--- config.mk ---
export PLATFORM = asap7
export DESIGN_NAME = uart_mmio_fifo
export DESIGN_NICKNAME = d
export VERILOG_FILES = /design/src/rtl/uart_pkg.sv /design/src/rtl/uart_fifo.sv /design/src/rtl/uart_rx.sv /design/src/rtl/uart_tx.sv /design/src/rtl/uart_mmio_fifo.sv
export SDC_FILE = /design/constraint.sdc
export NUM_CORES = 1
export LEC_CHECK = 0
export ABC_CLOCK_PERIOD_IN_PS = 1087
export BUFFER_PORTS_ARGS = -buffer_cell BUFx2_ASAP7_75t_R
export CAP_MARGIN = 25
export CORE_MARGIN = 1.5
export CORE_UTILIZATION = 52
export CORNER = BC
export CTS_BUF_LIST = BUFx8_ASAP7_75t_R
export DETAILED_ROUTE_END_ITERATION = 6
export MAX_ROUTING_LAYER = M5
export PLACE_DENSITY = 0.72
export SLEW_MARGIN = 5
export SYNTH_ARGS = -nofsm -noshare
export SYNTH_HDL_FRONTEND = slang
export SYNTH_HIERARCHICAL = 1
export SYNTH_MINIMUM_KEEP_SIZE = 0
export SYNTH_SLANG_ARGS = --single-unit
--- constraint.sdc ---
# times in ps, capacitances in fF
create_clock -name clk -period 1087 [get_ports clk]
set_clock_uncertainty 5 [all_clocks]
set_input_delay 54.35 -clock clk [delete_from_list [all_inputs] [get_ports clk]]
set_output_delay 54.35 -clock clk [all_outputs]
set_load 5 [all_outputs]
--- src/rtl/uart_pkg.sv ---
// uart_pkg: register map, STATUS bit positions and TX FSM states shared by the UART MMIO block.
package uart_pkg;
    localparam logic [1:0] REG_DATA   = 2'd0;
    localparam logic [1:0] REG_STATUS = 2'd1;
    localparam logic [1:0] REG_CTRL   = 2'd2;
    localparam int ST_RX_NONEMPTY = 0;
    localparam int ST_RX_FULL     = 1;
    localparam int ST_TX_FULL     = 2;
    localparam int ST_TX_EMPTY    = 3;
    localparam int ST_TX_IDLE     = 4;
    localparam int ST_RX_OVERRUN  = 5;
    localparam int ST_RX_BREAK    = 6;
    localparam int ST_TX_OVERFLOW = 7;
    typedef enum logic [1:0] {IDLE, LOAD, WAIT_BUSY, WAIT_DONE} tx_state_e;
endpackage

--- src/rtl/uart_fifo.sv ---
// uart_fifo: show-ahead synchronous FIFO; a pop on a full FIFO frees room for a same-cycle push.
module uart_fifo #(
    parameter int WIDTH = 8,
    parameter int DEPTH = 16
) (
    input  logic                     clk,
    input  logic                     rst,
    input  logic                     push_i,
    input  logic                     pop_i,
    input  logic [WIDTH-1:0]         din_i,
    output logic [WIDTH-1:0]         dout_o,
    output logic                     full_o,
    output logic                     empty_o,
    output logic                     push_ok_o,
    output logic [$clog2(DEPTH):0]   count_o
);
    localparam int AW = $clog2(DEPTH);
    logic [WIDTH-1:0] mem_q [DEPTH];
    logic [AW-1:0]    wr_q, rd_q;
    logic [AW:0]      count_q;
    logic             do_pop;
    assign empty_o   = count_q == '0;
    assign full_o    = count_q == (AW+1)'(DEPTH);
    assign do_pop    = pop_i & ~empty_o;
    assign push_ok_o = push_i & (~full_o | do_pop);
    assign dout_o    = mem_q[rd_q];
    assign count_o   = count_q;
    always_ff @(posedge clk) begin
        if (push_ok_o) mem_q[wr_q] <= din_i;
    end
    always_ff @(posedge clk) begin
        if (rst) begin
            wr_q    <= '0;
            rd_q    <= '0;
            count_q <= '0;
        end else begin
            if (push_ok_o) wr_q <= wr_q + AW'(1);
            if (do_pop) rd_q <= rd_q + AW'(1);
            count_q <= count_q + (AW+1)'(push_ok_o) - (AW+1)'(do_pop);
        end
    end
endmodule

--- src/rtl/uart_rx.sv ---
// uart_rx: bit-level receiver; samples mid-bit, flags a break when data and stop bit are all zero.
module uart_rx #(
    parameter int BIT_RATE     = 9600,
    parameter int CLK_HZ       = 50_000_000,
    parameter int PAYLOAD_BITS = 8
) (
    input  logic                    clk,
    input  logic                    resetn,
    input  logic                    uart_rxd,
    input  logic                    uart_rx_en,
    output logic                    uart_rx_break,
    output logic                    uart_rx_valid,
    output logic [PAYLOAD_BITS-1:0] uart_rx_data
);
    localparam int CPB = CLK_HZ / BIT_RATE;
    localparam int CW  = $clog2(CPB) + 1;
    logic [1:0]              sync_q;
    logic                    act_q, valid_q, brk_q, rxs;
    logic [CW-1:0]           cyc_q, lim;
    logic [3:0]              idx_q;
    logic [PAYLOAD_BITS-1:0] sh_q;
    assign rxs           = sync_q[1];
    assign lim           = idx_q == 4'd0 ? CW'(CPB / 2 - 1) : CW'(CPB - 1);
    assign uart_rx_valid = valid_q;
    assign uart_rx_break = brk_q;
    assign uart_rx_data  = sh_q;
    always_ff @(posedge clk) begin
        if (!resetn) begin
            sync_q  <= 2'b11;
            act_q   <= 1'b0;
            cyc_q   <= '0;
            idx_q   <= '0;
            sh_q    <= '0;
            valid_q <= 1'b0;
            brk_q   <= 1'b0;
        end else begin
            sync_q  <= {sync_q[0], uart_rxd};
            valid_q <= 1'b0;
            brk_q   <= 1'b0;
            if (!act_q) begin
                cyc_q <= '0;
                idx_q <= '0;
                act_q <= uart_rx_en & ~rxs;
            end else if (cyc_q != lim) begin
                cyc_q <= cyc_q + CW'(1);
            end else begin
                cyc_q <= '0;
                if (idx_q == 4'd0) begin
                    act_q <= ~rxs;
                    idx_q <= 4'd1;
                end else if (idx_q <= 4'(PAYLOAD_BITS)) begin
                    sh_q  <= {rxs, sh_q[PAYLOAD_BITS-1:1]};
                    idx_q <= idx_q + 4'd1;
                end else begin
                    act_q   <= 1'b0;
                    valid_q <= rxs;
                    brk_q   <= ~rxs & (sh_q == '0);
                end
            end
        end
    end
endmodule

--- src/rtl/uart_tx.sv ---
// uart_tx: bit-level transmitter; 8N1-style frame, LSB first, busy held for the whole frame.
module uart_tx #(
    parameter int BIT_RATE     = 9600,
    parameter int CLK_HZ       = 50_000_000,
    parameter int PAYLOAD_BITS = 8
) (
    input  logic                    clk,
    input  logic                    resetn,
    output logic                    uart_txd,
    output logic                    uart_tx_busy,
    input  logic                    uart_tx_en,
    input  logic [PAYLOAD_BITS-1:0] uart_tx_data
);
    localparam int CPB = CLK_HZ / BIT_RATE;
    localparam int CW  = $clog2(CPB) + 1;
    localparam int FB  = PAYLOAD_BITS + 2;
    logic          busy_q;
    logic [CW-1:0] cyc_q;
    logic [3:0]    bit_q;
    logic [FB-1:0] sh_q;
    assign uart_tx_busy = busy_q;
    assign uart_txd     = busy_q ? sh_q[0] : 1'b1;
    always_ff @(posedge clk) begin
        if (!resetn) begin
            busy_q <= 1'b0;
            cyc_q  <= '0;
            bit_q  <= '0;
            sh_q   <= '1;
        end else if (!busy_q) begin
            if (uart_tx_en) begin
                busy_q <= 1'b1;
                cyc_q  <= '0;
                bit_q  <= '0;
                sh_q   <= {1'b1, uart_tx_data, 1'b0};
            end
        end else if (cyc_q == CW'(CPB - 1)) begin
            cyc_q <= '0;
            sh_q  <= {1'b1, sh_q[FB-1:1]};
            if (bit_q == 4'(FB - 1)) busy_q <= 1'b0;
            else bit_q <= bit_q + 4'd1;
        end else begin
            cyc_q <= cyc_q + CW'(1);
        end
    end
endmodule

--- src/rtl/uart_mmio_fifo.sv ---
// uart_mmio_fifo: memory-mapped UART with TX/RX FIFOs, sticky error flags, CTRL and registered irq.
module uart_mmio_fifo
    import uart_pkg::*;
#(
    parameter int          CLK_HZ       = 10_000_000,
    parameter int          BIT_RATE     = 9600,
    parameter int          PAYLOAD_BITS = 8,
    parameter int          TX_DEPTH     = 16,
    parameter int          RX_DEPTH     = 16,
    parameter logic [63:0] ADDR_BASE    = 64'h1000_0000
) (
    input  logic        clk,
    input  logic        rst,
    input  logic        uart_rxd,
    output logic        uart_txd,
    input  logic [63:0] uart_addr,
    input  logic [31:0] uart_write_data,
    input  logic        uart_wen,
    input  logic        uart_ren,
    output logic [31:0] uart_read_data,
    output logic        irq,
    output logic [7:0]  led
);
    localparam int TCW = $clog2(TX_DEPTH) + 1;
    localparam int RCW = $clog2(RX_DEPTH) + 1;
    logic                    sel, wr_data, wr_status, wr_ctrl, rd_data, core_rstn;
    logic [1:0]              ridx;
    logic [PAYLOAD_BITS-1:0] tx_head, rx_head, rx_byte;
    logic                    tx_full, tx_empty, tx_push_ok, tx_pop, tx_en, tx_busy;
    logic                    rx_full, rx_empty, rx_push_ok, rx_valid, rx_break;
    logic [TCW-1:0]          tx_count;
    logic [RCW-1:0]          rx_count;
    tx_state_e               state_q, state_d;
    logic [1:0]              tmo_q, tmo_d;
    logic                    ovr_q, ovr_d, brk_q, brk_d, ovf_q, ovf_d, irq_q, irq_d;
    logic [2:0]              ctrl_q, ctrl_d;
    logic [7:0]              led_q, led_d;
    logic [31:0]             status;
    logic                    unused_bits;
    assign sel         = uart_addr[63:4] == ADDR_BASE[63:4];
    assign ridx        = uart_addr[3:2];
    assign wr_data     = sel & uart_wen & (ridx == REG_DATA);
    assign wr_status   = sel & uart_wen & (ridx == REG_STATUS);
    assign wr_ctrl     = sel & uart_wen & (ridx == REG_CTRL);
    assign rd_data     = sel & uart_ren & (ridx == REG_DATA);
    assign core_rstn   = ~rst;
    assign unused_bits = ^{uart_addr[1:0], uart_write_data[31:8]};
    uart_fifo #(.WIDTH(PAYLOAD_BITS), .DEPTH(TX_DEPTH)) u_tx_fifo (
        .clk(clk), .rst(rst), .push_i(wr_data), .pop_i(tx_pop),
        .din_i(uart_write_data[PAYLOAD_BITS-1:0]), .dout_o(tx_head),
        .full_o(tx_full), .empty_o(tx_empty), .push_ok_o(tx_push_ok), .count_o(tx_count)
    );
    uart_fifo #(.WIDTH(PAYLOAD_BITS), .DEPTH(RX_DEPTH)) u_rx_fifo (
        .clk(clk), .rst(rst), .push_i(rx_valid), .pop_i(rd_data),
        .din_i(rx_byte), .dout_o(rx_head),
        .full_o(rx_full), .empty_o(rx_empty), .push_ok_o(rx_push_ok), .count_o(rx_count)
    );
    uart_tx #(.BIT_RATE(BIT_RATE), .CLK_HZ(CLK_HZ), .PAYLOAD_BITS(PAYLOAD_BITS)) u_tx (
        .clk(clk), .resetn(core_rstn), .uart_txd(uart_txd), .uart_tx_busy(tx_busy),
        .uart_tx_en(tx_en), .uart_tx_data(tx_head)
    );
    uart_rx #(.BIT_RATE(BIT_RATE), .CLK_HZ(CLK_HZ), .PAYLOAD_BITS(PAYLOAD_BITS)) u_rx (
        .clk(clk), .resetn(core_rstn), .uart_rxd(uart_rxd), .uart_rx_en(1'b1),
        .uart_rx_break(rx_break), .uart_rx_valid(rx_valid), .uart_rx_data(rx_byte)
    );
    // WAIT_DONE jumps straight to LOAD so queued bytes leave with at most two idle cycles between frames.
    always_comb begin
        state_d = state_q;
        tmo_d   = 2'd0;
        tx_en   = 1'b0;
        tx_pop  = 1'b0;
        case (state_q)
            IDLE:      if (!tx_empty && !tx_busy) state_d = LOAD;
            LOAD: begin
                tx_en   = 1'b1;
                tx_pop  = 1'b1;
                state_d = WAIT_BUSY;
            end
            WAIT_BUSY: begin
                if (tx_busy) state_d = WAIT_DONE;
                else if (tmo_q == 2'd3) state_d = IDLE;
                else tmo_d = tmo_q + 2'd1;
            end
            WAIT_DONE: if (!tx_busy) state_d = tx_empty ? IDLE : LOAD;
            default:   state_d = IDLE;
        endcase
    end
    always_comb begin
        status                 = '0;
        status[ST_RX_NONEMPTY] = ~rx_empty;
        status[ST_RX_FULL]     = rx_full;
        status[ST_TX_FULL]     = tx_full;
        status[ST_TX_EMPTY]    = tx_empty;
        status[ST_TX_IDLE]     = tx_empty & (state_q == IDLE);
        status[ST_RX_OVERRUN]  = ovr_q;
        status[ST_RX_BREAK]    = brk_q;
        status[ST_TX_OVERFLOW] = ovf_q;
        status[15:8]           = 8'(rx_count);
        status[23:16]          = 8'(tx_count);
    end
    // Sticky flags: a set event in the same cycle as a write-1-to-clear keeps the flag set.
    always_comb begin
        ovr_d  = (rx_valid & ~rx_push_ok) | (ovr_q & ~(wr_status & uart_write_data[ST_RX_OVERRUN]));
        brk_d  = rx_break | (brk_q & ~(wr_status & uart_write_data[ST_RX_BREAK]));
        ovf_d  = (wr_data & ~tx_push_ok) | (ovf_q & ~(wr_status & uart_write_data[ST_TX_OVERFLOW]));
        ctrl_d = wr_ctrl ? uart_write_data[2:0] : ctrl_q;
        led_d  = rx_push_ok ? 8'(rx_byte) : tx_push_ok ? 8'(uart_write_data[PAYLOAD_BITS-1:0]) : led_q;
        irq_d  = (ctrl_q[0] & ~rx_empty) | (ctrl_q[1] & tx_empty) | (ctrl_q[2] & |status[7:5]);
        uart_read_data = !sel ? 32'd0
                       : ridx == REG_DATA   ? (rx_empty ? 32'd0 : 32'(rx_head))
                       : ridx == REG_STATUS ? status
                       : ridx == REG_CTRL   ? {29'd0, ctrl_q}
                       : 32'd0;
    end
    always_ff @(posedge clk) begin
        if (rst) begin
            state_q <= IDLE;
            tmo_q   <= 2'd0;
            ovr_q   <= 1'b0;
            brk_q   <= 1'b0;
            ovf_q   <= 1'b0;
            ctrl_q  <= 3'd0;
            led_q   <= 8'hF0;
            irq_q   <= 1'b0;
        end else begin
            state_q <= state_d;
            tmo_q   <= tmo_d;
            ovr_q   <= ovr_d;
            brk_q   <= brk_d;
            ovf_q   <= ovf_d;
            ctrl_q  <= ctrl_d;
            led_q   <= led_d;
            irq_q   <= irq_d;
        end
    end
    assign irq = irq_q;
    assign led = led_q;
endmodule

--- asap7_excerpts/config.mk ---
# Excerpt of asap7/config.mk
# The design's config.mk overrides what is set with ?=.
export DONT_USE_CELLS          = *x1p*_ASAP7* *xp*_ASAP7*
export DONT_USE_CELLS          += SDF* ICG*
export MIN_ROUTING_LAYER       ?= M2
export MIN_CLK_ROUTING_LAYER   ?= M4
export MAX_ROUTING_LAYER       ?= M7
--- asap7_excerpts/tech.lef ---
# Excerpt of asap7/lef/asap7_tech_1x_201209.lef
LAYER M2
  TYPE ROUTING ;
  DIRECTION HORIZONTAL ;
  WIDTH 0.018 ;
  PITCH 0.045 0.036 ;
END M2
LAYER M3
  TYPE ROUTING ;
  DIRECTION VERTICAL ;
  PITCH 0.036 ;
  WIDTH 0.018 ;
END M3
LAYER M4
  TYPE ROUTING ;
  DIRECTION HORIZONTAL ;
  PITCH 0.048 ;
  WIDTH 0.024 ;
END M4
LAYER M5
  TYPE ROUTING ;
  DIRECTION VERTICAL ;
  PITCH 0.048 ;
  WIDTH 0.024 ;
END M5
LAYER M6
  TYPE ROUTING ;
  DIRECTION HORIZONTAL ;
  PITCH 0.064 ;
  WIDTH 0.032 ;
END M6
LAYER M7
  TYPE ROUTING ;
  DIRECTION VERTICAL ;
  PITCH 0.064 ;
  WIDTH 0.032 ;
  TYPE ROUTING ;
  DIRECTION VERTICAL ;
END M7
# Excerpt of asap7/lef/asap7sc7p5t_28_R_1x_220121a.lef
SITE asap7sc7p5t
  CLASS CORE ;
  SIZE 0.054 BY 0.270 ;
END asap7sc7p5t
--- asap7_excerpts/setRC.tcl ---
# Excerpt of asap7/setRC.tcl
# Resistance in kohm and capacitance in fF, per um of wire. Final timing uses extracted values instead.
set_layer_rc -layer M2 -resistance 4.62311E-02 -capacitance 1.84542E-01
set_layer_rc -layer M3 -resistance 3.63251E-02 -capacitance 1.53955E-01
set_layer_rc -layer M4 -resistance 2.03083E-02 -capacitance 1.89434E-01
set_layer_rc -layer M5 -resistance 1.93005E-02 -capacitance 1.71593E-01
set_layer_rc -layer M6 -resistance 1.18619E-02 -capacitance 1.76146E-01
set_layer_rc -layer M7 -resistance 1.25311E-02 -capacitance 1.47030E-01
set_wire_rc -signal -resistance 3.23151E-02 -capacitance 1.73323E-01
set_wire_rc -clock -resistance 5.13971E-02 -capacitance 1.44549E-01
--- asap7_excerpts/cells.lib ---
/* Parts of the Liberty data used for synthesis and timing (excerpt, values as in the source).
   Cells: for some kinds of gate, the type with the most instances after synthesis of run 1. It also
   covers part of the worst setup path after layout of run 1. Some of that path's arcs have their
   delay table, with only the index points near the path's slews and loads. Of an arc's conditions,
   only those that set its delay on the path are kept. Further tables are examples, with their first
   few index points only. Units and nominal conditions, the same in each file, are given once.
   Everything else is left out. */
/* asap7/lib/NLDM/asap7sc7p5t_AO_RVT_FF_nldm_211120.lib.gz */
library (asap7sc7p5t_AO_RVT_FF_nldm_211120) {
  delay_model : table_lookup;
  capacitive_load_unit (1,ff);
  leakage_power_unit : "1pW";
  time_unit : "1ps";
  voltage_unit : "1V";
  nom_temperature : 0;
  nom_voltage : 0.77;
  operating_conditions (PVT_0P77V_0C) {
    process : 1;
    temperature : 0;
    voltage : 0.77;
  }
  lu_table_template (delay_template_7x7_x1) {
    variable_1 : input_net_transition;
    variable_2 : total_output_net_capacitance;
  }
  power_lut_template (power_template_7x7_x1) {
    variable_1 : input_transition_time;
    variable_2 : total_output_net_capacitance;
  }
  cell (AO21x1_ASAP7_75t_R) {
    area : 0.08748;
    leakage_power () {
      value : 82.0151;
    }
    pin (Y) {
      direction : output;
      function : "(A1 * A2) + (B)";
      max_capacitance : 46.08;
      internal_power () {
        related_pin : "B";
        when : "(!A1 * !A2)";
        rise_power (power_template_7x7_x1) {
          index_1 ("5, 10, 20");
          index_2 ("0.72, 1.44");
          values ( \
            "0.124563, 0.130423", \
            "0.118582, 0.123404", \
            "0.11508, 0.119451" \
          );
        }
      }
    }
    pin (A1) {
      direction : input;
      capacitance : 0.620008;
      rise_capacitance : 0.620008;
      fall_capacitance : 0.611597;
    }
    pin (A2) {
      direction : input;
      capacitance : 0.634173;
      rise_capacitance : 0.634173;
      fall_capacitance : 0.634001;
    }
    pin (B) {
      direction : input;
      capacitance : 0.634463;
      rise_capacitance : 0.626818;
      fall_capacitance : 0.634463;
    }
  }
  cell (AO22x1_ASAP7_75t_R) {
    area : 0.13122;
    pin (Y) {
      direction : output;
      function : "(A1 * A2) + (B1 * B2)";
      max_capacitance : 46.08;
      timing () {
        related_pin : "B1";
        timing_sense : positive_unate;
        timing_type : combinational;
        when : "(!A1 * A2 * B2)";
        cell_fall (delay_template_7x7_x1) {
          index_1 ("5, 10");
          index_2 ("0.72, 1.44");
          values ( \
            "17.9028, 20.2715", \
            "19.3033, 21.6672" \
          );
        }
      }
    }
    pin (A1) {
      direction : input;
      capacitance : 0.415121;
      rise_capacitance : 0.415121;
      fall_capacitance : 0.414887;
    }
    pin (A2) {
      direction : input;
      capacitance : 0.451093;
      rise_capacitance : 0.445555;
      fall_capacitance : 0.451093;
    }
    pin (B1) {
      direction : input;
      capacitance : 0.439486;
      rise_capacitance : 0.439486;
      fall_capacitance : 0.434294;
    }
    pin (B2) {
      direction : input;
      capacitance : 0.466129;
      rise_capacitance : 0.466129;
      fall_capacitance : 0.465552;
    }
  }
}
/* asap7/lib/NLDM/asap7sc7p5t_INVBUF_RVT_FF_nldm_220122.lib.gz */
library (asap7sc7p5t_INVBUF_RVT_FF_nldm_211120) {
  lu_table_template (delay_template_7x7_x1) {
    variable_1 : input_net_transition;
    variable_2 : total_output_net_capacitance;
  }
  cell (BUFx2_ASAP7_75t_R) {
    area : 0.0729;
    pin (Y) {
      direction : output;
      function : "A";
      max_capacitance : 92.16;
      timing () {
        related_pin : "A";
        timing_sense : positive_unate;
        timing_type : combinational;
        cell_fall (delay_template_7x7_x1) {
          index_1 ("5, 10");
          index_2 ("5.76, 11.52");
          values ( \
            "19.421, 26.363", \
            "21.0313, 27.9712" \
          );
        }
      }
    }
    pin (A) {
      direction : input;
      capacitance : 0.577042;
      rise_capacitance : 0.577042;
      fall_capacitance : 0.576706;
    }
  }
  cell (INVx1_ASAP7_75t_R) {
    area : 0.04374;
    leakage_power () {
      value : 32.6162;
    }
    pin (Y) {
      direction : output;
      function : "!A";
      max_capacitance : 46.08;
      timing () {
        related_pin : "A";
        timing_sense : negative_unate;
        timing_type : combinational;
        cell_fall (delay_template_7x7_x1) {
          index_1 ("40, 80, 160");
          index_2 ("5.76, 11.52");
          values ( \
            "27.2499, 40.9069", \
            "35.6269, 53.035", \
            "45.8437, 69.4384" \
          );
        }
      }
    }
    pin (A) {
      direction : input;
      capacitance : 0.683716;
      rise_capacitance : 0.683678;
      fall_capacitance : 0.683716;
    }
  }
}
/* asap7/lib/NLDM/asap7sc7p5t_OA_RVT_FF_nldm_211120.lib.gz */
library (asap7sc7p5t_OA_RVT_FF_nldm_211120) {
  lu_table_template (delay_template_7x7_x1) {
    variable_1 : input_net_transition;
    variable_2 : total_output_net_capacitance;
  }
  cell (OA33x2_ASAP7_75t_R) {
    area : 0.1458;
    pin (Y) {
      direction : output;
      function : "(A1 * B1) + (A1 * B2) + (A1 * B3) + (A2 * B1) + (A2 * B2) + (A2 * B3) + (A3 * B1) + (A3 * B2) + (A3 * B3)";
      max_capacitance : 92.16;
      timing () {
        related_pin : "A2";
        timing_sense : positive_unate;
        timing_type : combinational;
        when : "(!A1 * !A3 * B1 * B2 * B3)";
        cell_fall (delay_template_7x7_x1) {
          index_1 ("10, 20");
          index_2 ("1.44, 2.88");
          values ( \
            "30.1367, 33.178", \
            "32.372, 35.4243" \
          );
        }
      }
    }
    pin (A1) {
      direction : input;
      capacitance : 0.578531;
      rise_capacitance : 0.577624;
      fall_capacitance : 0.578531;
    }
    pin (A2) {
      direction : input;
      capacitance : 0.549407;
      rise_capacitance : 0.548142;
      fall_capacitance : 0.549407;
    }
    pin (A3) {
      direction : input;
      capacitance : 0.613542;
      rise_capacitance : 0.613542;
      fall_capacitance : 0.606359;
    }
    pin (B1) {
      direction : input;
      capacitance : 0.612837;
      rise_capacitance : 0.605274;
      fall_capacitance : 0.612837;
    }
    pin (B2) {
      direction : input;
      capacitance : 0.593412;
      rise_capacitance : 0.585787;
      fall_capacitance : 0.593412;
    }
    pin (B3) {
      direction : input;
      capacitance : 0.648884;
      rise_capacitance : 0.648884;
      fall_capacitance : 0.648572;
    }
  }
}
/* asap7/lib/NLDM/asap7sc7p5t_SIMPLE_RVT_FF_nldm_211120.lib.gz */
library (asap7sc7p5t_SIMPLE_RVT_FF_nldm_250407) {
  lu_table_template (delay_template_7x7) {
    variable_1 : input_net_transition;
    variable_2 : total_output_net_capacitance;
  }
  cell (AND3x1_ASAP7_75t_R) {
    area : 0.08748;
    pin (Y) {
      direction : output;
      function : "(A * B * C)";
      max_capacitance : 46.08;
      timing () {
        related_pin : "C";
        timing_sense : positive_unate;
        timing_type : combinational;
        cell_fall (delay_template_7x7) {
          index_1 ("5, 10");
          index_2 ("0.72, 1.44");
          values ( \
            "11.4215, 13.3751", \
            "13.1027, 15.0537" \
          );
        }
      }
    }
    pin (A) {
      direction : input;
      capacitance : 0.653322;
      rise_capacitance : 0.652422;
      fall_capacitance : 0.653322;
    }
    pin (B) {
      direction : input;
      capacitance : 0.612447;
      rise_capacitance : 0.612447;
      fall_capacitance : 0.601276;
    }
    pin (C) {
      direction : input;
      capacitance : 0.645417;
      rise_capacitance : 0.645417;
      fall_capacitance : 0.633478;
    }
  }
}
/* asap7/lib/NLDM/asap7sc7p5t_SEQ_RVT_FF_nldm_220123.lib */
library (asap7sc7p5t_SEQ_RVT_FF_nldm_220123) {
  lu_table_template (delay_template_7x7) {
    variable_1 : input_net_transition;
    variable_2 : total_output_net_capacitance;
  }
  power_lut_template (passive_power_template_7x1) {
    variable_1 : input_transition_time;
  }
  cell (DFFHQNx1_ASAP7_75t_R) {
    area : 0.2916;
    leakage_power () {
      value : 150.698;
    }
    pin (QN) {
      direction : output;
      function : "IQN";
      max_capacitance : 46.08;
    }
    pin (CLK) {
      direction : input;
      capacitance : 0.52201;
      rise_capacitance : 0.517449;
      fall_capacitance : 0.52201;
      internal_power () {
        when : "(!D * !QN)";
        fall_power (passive_power_template_7x1) {
          index_1 ("5, 10, 20");
          values ( \
            "0.729938, 0.724046, 0.718802" \
          );
        }
      }
    }
    pin (D) {
      direction : input;
      capacitance : 0.62135;
      rise_capacitance : 0.62135;
      fall_capacitance : 0.619256;
    }
    ff (IQN,IQNN) {
      clocked_on : "CLK";
      next_state : "!D";
    }
  }
  cell (DFFHQNx2_ASAP7_75t_R) {
    area : 0.30618;
    pin (QN) {
      direction : output;
      function : "IQN";
      max_capacitance : 92.16;
      timing () {
        related_pin : "CLK";
        timing_sense : non_unate;
        timing_type : rising_edge;
        cell_rise (delay_template_7x7) {
          index_1 ("10, 20");
          index_2 ("23.04, 46.08");
          values ( \
            "77.5924, 108.555", \
            "80.1542, 111.113" \
          );
        }
      }
    }
    pin (CLK) {
      direction : input;
      capacitance : 0.521959;
      rise_capacitance : 0.517415;
      fall_capacitance : 0.521959;
    }
    pin (D) {
      direction : input;
      capacitance : 0.621553;
      rise_capacitance : 0.621553;
      fall_capacitance : 0.619432;
    }
    ff (IQN,IQNN) {
      clocked_on : "CLK";
      next_state : "!D";
    }
  }
}
**After elaboration in Yosys (flattened, before gate mapping)**

Memories as Yosys holds them, arrays and structs flattened. A register that Yosys moved wholly into a read port is not among the register bits.
Index checks and enable logic that the tools add are counted.

- Add/subtract/negate cells: 13
- Magnitude comparators: 1
- Equality and inequality tests: 17
- Mux-type cells: 44
- Bitwise logic cells: 44
- Reductions and logical operators: 22

Operator list:

| cell | number |
|---|---|
| 2-to-1 mux 21 bit | 3 |
| equality test 60 x 25 -> 1 bit, second input constant | 1 |
| 2-to-1 mux 4 bit | 10 |
| 2-to-1 mux 12 bit | 3 |
| 2-to-1 mux 10 bit | 3 |
| adder 12 x 1 -> 12 bit, second input constant | 2 |
| adder 4 x 1 -> 4 bit, second input constant | 6 |
| 2-to-1 mux 8 bit | 3 |
| bitwise AND 1 bit | 23 |
| 2-to-1 mux 1 bit | 15 |
| NOT 1 bit | 14 |
| equality test 12 x 11 -> 1 bit, second input constant | 1 |
| inequality test 12 bit | 1 |
| 2-to-1 mux 11 bit | 1 |
| adder 5 x 1 -> 5 bit | 2 |
| equality test 5 bit, second input constant | 2 |
| logical NOT 5 bit | 2 |
| subtractor 5 x 1 -> 5 bit | 2 |
| equality test 2 bit, second input constant | 4 |
| logical NOT 8 bit | 1 |
| 2-to-1 mux 2 bit | 4 |
| inequality test 2 bit, second input constant | 4 |
| case mux 2 bit (4 select lines) | 1 |
| OR 1 bit | 7 |
| 18 further kinds | 26 |

- Register bits: 101
- Memory bits (writable): 256
- Bits of input ports: 101
- Output and inout port bits: 42
- Logic and storage cells: 168
- Memories kept: 2

Memory list:

| memory | depth | bits a word | rd ports | clocked after Yosys merged registers in | wr ports | RTL line | source |
|---|---|---|---|---|---|---|---|
| u_rx_fifo.mem_q | 16 | 8 | 1 | 1 | 1 | uart_fifo.sv:18 | `logic [WIDTH-1:0] mem_q [DEPTH];` |
| u_tx_fifo.mem_q | 16 | 8 | 1 | 1 | 1 | uart_fifo.sv:18 |  |

**Logic depth before layout (Yosys ltp)**

Gate-level depths: netlist of run 1.

- Depth in word-level cells: 9
- Gate-level depth with buffers: 17

**Modules after synthesis**

The synthesis of run 1 kept the hierarchy.

By module, submodules not included:

| module | instances | cells each | area an instance (µm²) |
|---|---|---|---|
| uart_fifo at u_tx_fifo | 1 | 816 | 104.757 |
| uart_fifo at u_rx_fifo | 1 | 835 | 101.404 |
| uart_mmio_fifo | 1 | 208 | 22.278 |
| uart_rx | 1 | 149 | 19.639 |
| uart_tx | 1 | 153 | 19.596 |

**Worst setup path after synthesis of run 1**

Ideal clock, no wire load.

- Path kind: input -> register
- From: input port uart_addr[34]
- To: register u_rx_fifo.count_q[4], in the netlist u_rx_fifo/count_o[4]
- Library setup time: 15.0 ps
- Arrival time: 389.1 ps
- Data required time: 1,067.0 ps
- Slack: 677.8 ps
- Stages: 16
- Cell sequence: OR4x1 -> OR5x1 -> NOR3x1 -> AND2x4 -> BUFx6f -> AND3x2 -> BUFx2 -> NOR2x1 -> AO21x1 -> INVx1 -> OAI21x1 -> FAx1 -> OA31x2 -> AO21x1 -> XNOR2x2 -> AND2x2

- Cells in the longest elaborated chain, start to end: 8

Ends and longest elaborated chain:

| element | RTL line | source |
|---|---|---|
| start: declaration | uart_mmio_fifo.sv:16 | `input logic [63:0] uart_addr,` |
| equality test 60 x 25 -> 1 bit | uart_mmio_fifo.sv:40 | `assign sel = uart_addr[63:4] == ADDR_BASE[63:4];` |
| bitwise AND 1 bit (2 in series) | uart_mmio_fifo.sv:45 | `assign rd_data = sel & uart_ren & (ridx == REG_DATA);` |
| net rd_data | uart_mmio_fifo.sv:26 | `logic sel, wr_data, wr_status, wr_ctrl, rd_data, core_rstn;` |
| bitwise AND 1 bit | uart_fifo.sv:24 | `assign do_pop = pop_i & ~empty_o;` |
| OR 1 bit | uart_fifo.sv:25 | `assign push_ok_o = push_i & (~full_o \| do_pop);` |
| bitwise AND 1 bit | uart_fifo.sv:25 |  |
| net rx_push_ok | uart_mmio_fifo.sv:30 | `logic rx_full, rx_empty, rx_push_ok, rx_valid, rx_break;` |
| adder 5 x 1 -> 5 bit | uart_fifo.sv:39 | `count_q <= count_q + (AW+1)'(push_ok_o) - (AW+1)'(do_pop);` |
| subtractor 5 x 1 -> 5 bit | uart_fifo.sv:39 |  |
| end signal: assignment | uart_fifo.sv:39 |  |
| end: declaration | uart_fifo.sv:20 | `logic [AW:0] count_q;` |

The timed path passes the listed nets, and every way through them passes these cells.
A chain may end at the register's enable or synchronous reset.

**Use of the excerpt's cells after synthesis of run 1**

Cells by type:

| library cell | number | total area (µm²) |
|---|---|---|
| DFFHQNx1 | 364 | 106.142 |
| INVx1 | 260 | 11.372 |
| AO21x1 | 249 | 21.783 |
| AND3x1 | 183 | 16.009 |
| BUFx2 | 125 | 9.112 |
| OA33x2 | 8 | 1.166 |
| AO22x1 | 4 | 0.525 |
| other types (45) | 968 | 101.564 |
| all cells | 2,161 | 267.674 |

**Worst setup path after layout of run 1, arc by arc**

Extracted parasitics: loads include the wires, and delays are computed at the effective capacitance, not at the whole load.

- Path kind: register -> output
- Launch clock arrival: 62.8 ps

Arcs:

| library cell | arc | edge in and out | input wire delay (ps) | slew at the input (ps) | output load (fF) | arc delay (ps) | output arrival (ps) |
|---|---|---|---|---|---|---|---|
| DFFHQNx2 | CLK to QN | rise to rise | 0.0 | 11.7 | 38.04 | 88.6 | 151.5 |
| INVx1 | A to Y | rise to fall | 17.8 | 143.6 | 10.90 | 62.8 | 232.1 |
| OA211x2 | C to Y | fall to fall | 0.6 | 89.2 | 1.19 | 52.5 | 285.2 |
| OA33x2 | A2 to Y | fall to fall | 0.2 | 13.0 | 2.58 | 33.0 | 318.5 |
| AND3x1 | A to Y | fall to fall | 0.5 | 15.6 | 1.13 | 14.2 | 333.2 |
| AO22x1 | B1 to Y | fall to fall | 0.2 | 8.2 | 0.87 | 19.3 | 352.6 |
| AO22x1 | B1 to Y | fall to fall | 0.1 | 8.8 | 0.89 | 19.5 | 372.3 |
| AND3x1 | C to Y | fall to fall | 0.1 | 9.3 | 0.68 | 12.8 | 385.1 |
| BUFx2 | A to Y | fall to fall | 0.1 | 7.4 | 6.20 | 20.0 | 405.1 |

- Arrival time: 406.6 ps
- Data required time: 1,027.7 ps
- Slack: 621.0 ps

==> results_dict.tcl, run 1 <==
set metrics [dict create \
    status "complete, no violations" \
    synth.cell_area_um2 268 \
    worstMarginPinSlew_ps 238 \
    wl_m2_um 2260 \
    avgSynthCellArea_um2 0.124 \
    ys_top_cells_by_count "DFFHQNx1 (364), INVx1 (260), AO21x1 (249), NAND2x1 (210), AND3x1 (183)" \
    crit_path_top_delay_cell "DFFHQNx2" \
    cts-buffers-inserted 43 \
    synth-async-reset-ratio 0 \
    total_leakage_power_nw 190 \
    io-pin-count 143 \
    drt_iter0_drc 534 \
    setup_ws_ps 621 \
    min_period_ps 466 \
    die_h_um 25.7 \
    num_antenna_cells 0 \
    area_growth_syn_to_layout_pct 2.33 \
    die_area_um2 660 \
    critical_path_class "register to output port" \
    wire_per_inst_um 2.31 \
    gp_congestion 0.651 \
    htreeDepth 2 \
    setup_tns_ps 0 \
    clkTransAtPathRegs_ps 12 \
    fin_crit_sh 0.429 \
    ys_ff_latch 364 \
    hold_viol 0 \
    cts_buffer_depth 3 \
    r2r_cells 9 \
    cts_tree "built" \
    wl_m3_um 2550 \
    hold_path_depth 4 \
    wl_m4_um 501 \
    grt_pass1_vias 16600 \
    yosysMostFrequentCell "DFFHQNx1" \
    peakVddDrop_mv 1.33 \
    num-nets-final 2253 \
    synth.largest_area_cell "DFFHQNx1" \
    drc_errors 0 \
    port_buffers 102 \
    wirelength_um 5420 \
    start_util 0.528 \
    hold_path_class "input pin to register" \
    slew_headroom 0.256 \
    crit_fanout 43 \
    slew_violations 0 \
    finalSetupViolCount 0 \
    vias 18200 \
    cts.sinks 364 \
    maxCapViolations 0 \
    die_w_um 25.7 \
    dpl_worst_slack_ps 622 \
    top_layer_used "M5" \
    hold_path_startpoint "uart_rxd" \
    worstPathRequired_ps 1028 \
    rows 83 \
    root_buffer "BUFx8" \
    grt_pass1_wl_um 8440 \
    rsz0062_at_grt "false" \
    synth.top_cell.area_share 0.397 \
    cp.arrival_ps 407 \
    holdPathEnd "u_rx/sync_q[0]" \
    synth_area_leaders "DFFHQNx1 (40%), AO21x1 (8.1%), NAND2x1 (6.9%), OA211x2 (6.6%), AND3x1 (6.0%)" \
    hpwl_um 3620 \
    grt.total_usage 0.124 \
    synth.yosys.seq_area_share 0.397 \
    core-area_um2 507 \
    first_pass_iters 4 \
    fmax_mhz 2150 \
    r2r-end "u_tx/sh_q[6]" \
    syn_inst 2161 \
    antenna_left 0 \
    path_cells "INVx1 > OA211x2 > OA33x2 > AND3x1 > AO22x1 > AO22x1 > AND3x1 > BUFx2" \
    endpoint_kind "output port" \
    r2r_setup_slack_ps 700 \
    final_layout_size_suffix_gt1_frac 0.239 \
    p_per_area_mw_per_mm2 3310 \
    grt_max_degree 70 \
    synth_flop_cell "DFFHQNx1" \
    yosysWarnings 36 \
    clkLatencyLatePin_ps 66 \
    viasPerCell 7.76 \
    max_stage_delay_ps 89 \
    cp-start-kind "register" \
    grt_remaining_overflow 0 \
    ys_types 52 \
]
[area by class of cell]
| cell class | instances | area [um2] |
|---|---|---|
| Tie cell | 15 | 0.656 |
| Multi-Input combinational cell | 1354 | 133 |
| Inverter | 261 | 11.4 |
| Clock buffer | 47 | 8.22 |
| Tap cell | 166 | 4.84 |
| Sequential cell | 364 | 106 |
| Fill cell | 2590 | 233 |
| Timing Repair Buffer | 111 | 8.21 |
| Clock inverter | 25 | 1.27 |
[stage by stage]
| step | cells | hold WS [ps] | util | power [W] | area [um2] |
|---|---|---|---|---|---|
| 2_1_floorplan | 2174 | 25.4 | - | 0.000534 | 268 |
| 3_3_place_gp | 2270 | 25.6 | 0.521 | 0.000540 | 264 |
| 3_5_place_dp | 2270 | 26.1 | 0.521 | 0.000540 | 264 |
| 4_1_cts | 2343 | 1.71 | 0.540 | 0.000910 | 274 |
| 5_1_grt | 2343 | 1.92 | 0.540 | 0.000926 | 274 |
| 6_report | 2343 | 6.00 | 0.540 | 0.000906 | 274 |
[logic make-up after synthesis]
| family | share of synthesized area |
|---|---|
| xor gates and xnor gates | 0.0121 |
| adders and majority gates | 0.00153 |
| buffers and inverters | 0.106 |
| AOI/OAI and AO/OA | 0.225 |
| DFF | 0.397 |
| other | 0.000327 |
| and+or+nand+nor | 0.258 |
[critical path, delay by kind of cell, from the launching register on]
family                 cells  cell delay (ps)
DFF                        1               89
and+or+nand+nor            2               27
buffers and inverters      2               83
AOI/OAI and AO/OA          4              124
[flip-flops by register name, indices dropped and copies added, names as in the netlist, 5 cells and up, named ones only]
| register | cells |
|---|---|
| u_tx_fifo/count_o | 5 |
| u_tx/sh_q | 9 |
| u_rx/cyc_q | 12 |
| u_rx/uart_rx_data | 8 |
| u_tx_fifo/mem_q | 128 |
| u_tx/cyc_q | 12 |
| led | 8 |
| u_rx_fifo/count_o | 5 |
| u_rx_fifo/mem_q | 128 |
[power by group]
part / internal, W / switching (W) / total, W / leakage [nW]
clock: 0.000201 / 0.000181 / 0.000382 / 7.76
sequential: 0.000505 / 0.000000194 / 0.000505 / 53.7
combinational: 0.00000617 / 0.0000121 / 0.0000184 / 129
[layout by cell type (no fill, tap or decap), types with 13 or more instances in the layout]
master / instances
AND3x2: 13
INVx1: 279
AO21x2: 27
BUFx8: 47
BUFx2: 103
DFFHQNx1: 361
OR2x2: 28
XNOR2x2: 14
NAND2x1: 210
OR3x1: 59
NOR2x1: 126
AOI21x1: 33
OA21x2: 37
AO21x1: 249
OAI21x1: 40
AND2x2: 49
OA211x2: 151
TIELOx1: 14
AND4x1: 25
AND3x1: 183
OR4x1: 28
[layer usage]
layer | global-route usage | vias to the layer above
M1 | - | 7242
M2 | 0.232 | 9876
M3 | 0.191 | 967
M4 | 0.0268 | 97
M5 | 0.0151 | 0
M6 | - | 0
M7 | - | -
[worst max path at each step]
stage | cells past startpoint | from | endpoint
global route | 8 | register | uart_read_data[1]
CTS | 8 | register | uart_read_data[2]
detailed placement | 15 | uart_addr[21] | u_rx_fifo/count_o[4]
finish | 8 | register | uart_read_data[1]
floorplan | 16 | uart_addr[34] | u_rx_fifo/count_o[4]
global placement | 15 | uart_addr[18] | u_rx_fifo/count_o[4]
[repair_timing]
item / 4_1_cts / 5_1_grt
hold buffers: 1 / 0
gates resized for setup: 0 / 0
endpoints found under the hold margin: 1 / 0
setup buffers: 0 / 0
Note: power is estimated with default switching activity, not from simulation.
==> inputs of run 2 (changes only) <==
- ABC_CLOCK_PERIOD_IN_PS: 1087 -> 440
- clock period: 1087 -> 440 ps (I/O delays scaled with it)
==> results_dict.tcl, run 2 (same netlist as run 1, synthesis figures left out) <==
set metrics [dict create \
    status "complete, no violations" \
    grt_util_m4 0.0243 \
    drc_errors 0 \
    grt_pass1_vias 16900 \
    wirelength_um 5650 \
    grt_max_degree 81 \
    finalSetupViolCount 0 \
    cts_tree "built" \
    crit_family "compound AO/OA/AOI/OAI gates" \
    io-pin-count 143 \
    wire_per_inst_um 2.38 \
    hold_viol 0 \
    cp.arrival_ps 390 \
    area_growth_syn_to_layout_pct 3.71 \
    start_util 0.528 \
    grt.total_usage 0.131 \
    endpoint_kind "output port" \
    crit_fanout 80 \
    cp_num_buf_inv 2 \
    viasPerCell 7.79 \
    gp_congestion 0.655 \
    hold_ws_ps 3.71 \
    largest_registers "u_rx_fifo/mem_q: 128 flops, u_tx_fifo/mem_q: 128 flops" \
    clkTransAtPathRegs_ps 13 \
    post_cts.repair.setup_buffers 0 \
    num_antenna_cells 0 \
    root_buffer "BUFx8" \
    antenna_left 0 \
    total_leakage_power_nw 194 \
    final_cell_mix "DFFHQNx1 (361), INVx1 (274), AO21x1 (249)" \
    top_usage_layer "M2" \
    hold_path_class "input pin to register" \
    slew_headroom 0.405 \
    die_h_um 25.7 \
    final_layout_size_suffix_gt1_frac 0.253 \
    worstPathRequired_ps 413 \
    fin_crit_sh 0.947 \
    max_stage_delay_ps 72 \
    clkLatencyLatePin_ps 66 \
    crit_path_top_delay_cell "OA211x2" \
    critical_path_class "register to output port" \
    setup_tns_ps 0 \
    path_cells "BUFx6f > OA211x2 > OA33x2 > AND3x1 > AO22x1 > AO22x1 > AND3x1 > BUFx2" \
    nFillCells 2601 \
    htreeDepth 2 \
    p_per_area_mw_per_mm2 8370 \
    grt_pass1_wl_um 8760 \
    hold_path_startpoint "uart_write_data[5]" \
    port_buffers 102 \
    rows 83 \
    num-nets-final 2283 \
    min_period_ps 417 \
    cp-start-kind "register" \
    vias 18500 \
    maxCapViolations 0 \
    hpwl_um 3740 \
    cts_buffer_depth 3 \
    rsz0062_at_grt "false" \
    cts-buffers-inserted 42 \
    gr-usage-m3 0.194 \
    grt_remaining_overflow 0 \
    cts.sinks 364 \
    core-area_um2 507 \
    final_common_cell "DFFHQNx1" \
    peakVddDrop_mv 3.35 \
    grtUsagem2 0.253 \
    die_w_um 25.7 \
    fmax_mhz 2400 \
    worstMarginPinSlew_ps 190 \
    drt_iter0_drc 503 \
    die_area_um2 660 \
    first_pass_iters 5 \
    slew_violations 0 \
    r2r_setup_slack_ps 146 \
]
## run 2: metal layers
metal	up-vias	wire, um
M6	0	0
M1	7305	-
M2	9972	2340
M7	-	0
M3	1137	2630
M4	96	558
M5	0	116
## run 2: final cells by class
type,instances,area (um2),area share
tie,15,0.656,0.00236
inverter,261,11.4,0.0412
clock buffer,55,9.62,0.0347
timing repair buffer,142,10.8,0.0389
multi-input combinational,1354,133,0.479
sequential,364,106,0.382
clock inverter,20,0.977,0.00352
tap,166,4.84,0.0174
## run 2: path summary, 6_finish.rpt
kind	end	cells after the start
max reg2reg	u_tx/sh_q[3]	9
max	uart_read_data[1]	8
min	u_tx_fifo/mem_q[4][5]	3
min reg2reg	u_rx/sync_q[1]	1
## run 2: through the flow
step / total power (W) / cell area, um2 / setup WS, ps / util / instances
2_1_floorplan: 0.00132 / 268 / 63.2 / - / 2174
3_3_place_gp: 0.00133 / 265 / 39.9 / 0.524 / 2281
3_5_place_dp: 0.00133 / 265 / 34.6 / 0.524 / 2281
4_1_cts: 0.00233 / 278 / 81.4 / 0.548 / 2377
5_1_grt: 0.00237 / 278 / 29.5 / 0.548 / 2377
6_report: 0.00232 / 278 / 23.2 / 0.548 / 2377
## run 2: worst reg2reg max path: stages, from the launching register on
cell,delay (ps)
DFFHQNx2,79
BUFx3,63
NAND2x1,21
OA211x2,21
OR3x1,12
AND3x1,20
AO21x1,15
NAND2x1,6
OA211x2,28
OAI21x1,9
## run 2: what timing repair did
item	in CTS	in global routing
resized for setup	0	0
hold endpoints to repair	128	0
hold buffers	21	0
## run 2: where the power goes
part           internal, W  switching [W]
Sequential         0.00125    0.000000479
Clock             0.000573       0.000453
Combinational    0.0000181      0.0000318
==> inputs of run 3 (changes only) <==
- ABC_CLOCK_PERIOD_IN_PS: 440 -> 490
- CORE_UTILIZATION: 52 -> 55
- PLACE_DENSITY: 0.72 -> 0.76
- clock period: 440 -> 490 ps (I/O delays scaled with it)
==> results_dict.tcl, run 3 (same netlist as run 1, synthesis figures left out) <==
set metrics [dict create \
    min_period_ps 402 \
    multi_input_area_um2 133 \
    root_buffer "BUFx8" \
    gp_congestion 0.638 \
    p_sw_w 0.000430 \
    clkTransAtPathRegs_ps 12 \
    slew_headroom 0.441 \
    worstPathRequired_ps 461 \
    largest_registers "u_rx_fifo/mem_q: 128 flops, u_tx_fifo/mem_q: 128 flops" \
    endpoint_kind "output port" \
    nFillCells 2380 \
    fmax_mhz 2490 \
    rows 81 \
    num_antenna_cells 0 \
    pwr-share-comb 0.022 \
    grt_remaining_overflow 0 \
    final_common_cell "DFFHQNx1" \
    status "complete, no violations" \
    cts.sinks 364 \
    wire_per_inst_um 2.30 \
    start_util 0.556 \
    grt_max_degree 69 \
    num-nets-final 2276 \
    p_per_area_mw_per_mm2 7350 \
    top_usage_layer "M2" \
    grtUsagem2 0.252 \
    total_leakage_power_nw 193 \
    viasPerCell 7.79 \
    r2r-end "u_tx/sh_q[2]" \
    internal_power_w 0.00160 \
    core-area_um2 482 \
    regArea_um2 106 \
    port_buffers 102 \
    hold_path_class "input pin to register" \
    grt_pass1_wl_um 8450 \
    drt_iter0_drc 506 \
    area_growth_syn_to_layout_pct 3.10 \
    finalSetupViolCount 0 \
    slew_violations 0 \
    antenna_left 0 \
    p_sw_frac 0.212 \
    critical_path_class "register to output port" \
    crit_fanout 68 \
    hold_ws_ps 7.36 \
    final_layout_size_suffix_gt1_frac 0.248 \
    pwr-share-seq 0.552 \
    setup_tns_ps 0 \
    die_h_um 25.1 \
    r2r_cells 9 \
    hpwl_um 3620 \
    cts_tree "built" \
    crit_end "uart_read_data[1]" \
    die_area_um2 628 \
    grt_util_m4 0.0240 \
    fin_crit_sh 0.821 \
    maxCapViolations 0 \
    r2r_setup_slack_ps 140 \
    gr-usage-m3 0.206 \
    cts-buffers-inserted 42 \
    htreeDepth 2 \
    io-pin-count 143 \
    cts_buffer_depth 3 \
    pwr-share-clk 0.426 \
    die_w_um 25.1 \
    final_cell_mix "DFFHQNx1 (361), INVx1 (279), AO21x1 (249)" \
    cp-start-kind "register" \
    cp.arrival_ps 373 \
    rsz0062_at_grt "false" \
    peakVddDrop_mv 2.96 \
    grt.total_usage 0.134 \
    vias 18400 \
    wirelength_um 5440 \
    first_pass_iters 6 \
    worstMarginPinSlew_ps 179 \
    drc_errors 0 \
    hold_viol 0 \
    clkLatencyLatePin_ps 65 \
    grt_pass1_vias 16600 \
]
-- run 3: worst min-delay path by stage --
| stage | startpoint | to | slack [ps] | cells past startpoint |
|---|---|---|---|---|
| 2_1_floorplan | rst | u_tx_fifo/wr_q[1] | 16 | 1 |
| 3_5_place_dp | u_rx/sync_q[0] | u_rx/sync_q[1] | 26 | 1 |
| 3_3_place_gp | u_rx/sync_q[0] | u_rx/sync_q[1] | 26 | 1 |
| 4_1_cts | uart_wen | ovf_q | 1 | 4 |
| 5_1_grt | uart_wen | ovf_q | 3 | 4 |
| 6_report | uart_write_data[5] | u_tx_fifo/mem_q[6][5] | 7 | 4 |
-- run 3: worst max-delay path: stages (launching register included) --
cell,delay [ps]
DFFHQNx2,59
BUFx6f,28
OA211x2,52
OA33x2,32
AND3x1,16
AO22x1,20
AO22x1,19
AND3x1,13
BUFx2,20
-- run 3: stage by stage --
stage	power, W	utilization	instance area (um2)	setup WS (ps)	std cells
floorplan	0.00118	-	268	111	2174
global placement	0.00120	0.550	265	73.0	2272
detailed placement	0.00120	0.550	265	67.4	2272
CTS	0.00203	0.573	276	123	2364
global route	0.00207	0.573	276	96.0	2364
finish	0.00203	0.573	276	87.9	2364
-- run 3: routing by layer --
| layer | routed length, um | up-vias |
|---|---|---|
| M1 | - | 7289 |
| M2 | 2190 | 9965 |
| M3 | 2600 | 1077 |
| M4 | 542 | 94 |
| M5 | 102 | 0 |
| M6 | 0 | 0 |
| M7 | 0 | - |
-- run 3: area by class of cell --
| cell class | count | area share |
|---|---|---|
| clock inverters | 24 | 0.00417 |
| tie cells | 15 | 0.00238 |
| clock buffers | 49 | 0.0311 |
| inverters | 261 | 0.0414 |
| multi-input cells | 1354 | 0.482 |
| flip-flops and latches | 364 | 0.385 |
| repair buffers | 135 | 0.0368 |
| well taps | 162 | 0.0171 |
-- run 3: power groups by stage --
stage	Clock, W	Combinational, W	Sequential (W)
3_3_place_gp	0	0.0000402	0.00116
4_1_cts	0.000869	0.0000439	0.00112
6_report	0.000864	0.0000443	0.00112
3_5_place_dp	0	0.0000406	0.00116
5_1_grt	0.000903	0.0000459	0.00112
2_1_floorplan	0	0.0000278	0.00116
-- run 3: repair_timing --
| item | 4_1_cts | 5_1_grt |
|---|---|---|
| gates resized for setup | 0 | 0 |
| hold buffers | 19 | 0 |
| setup buffers | 0 | 0 |
| hold endpoints to repair | 119 | 0 |
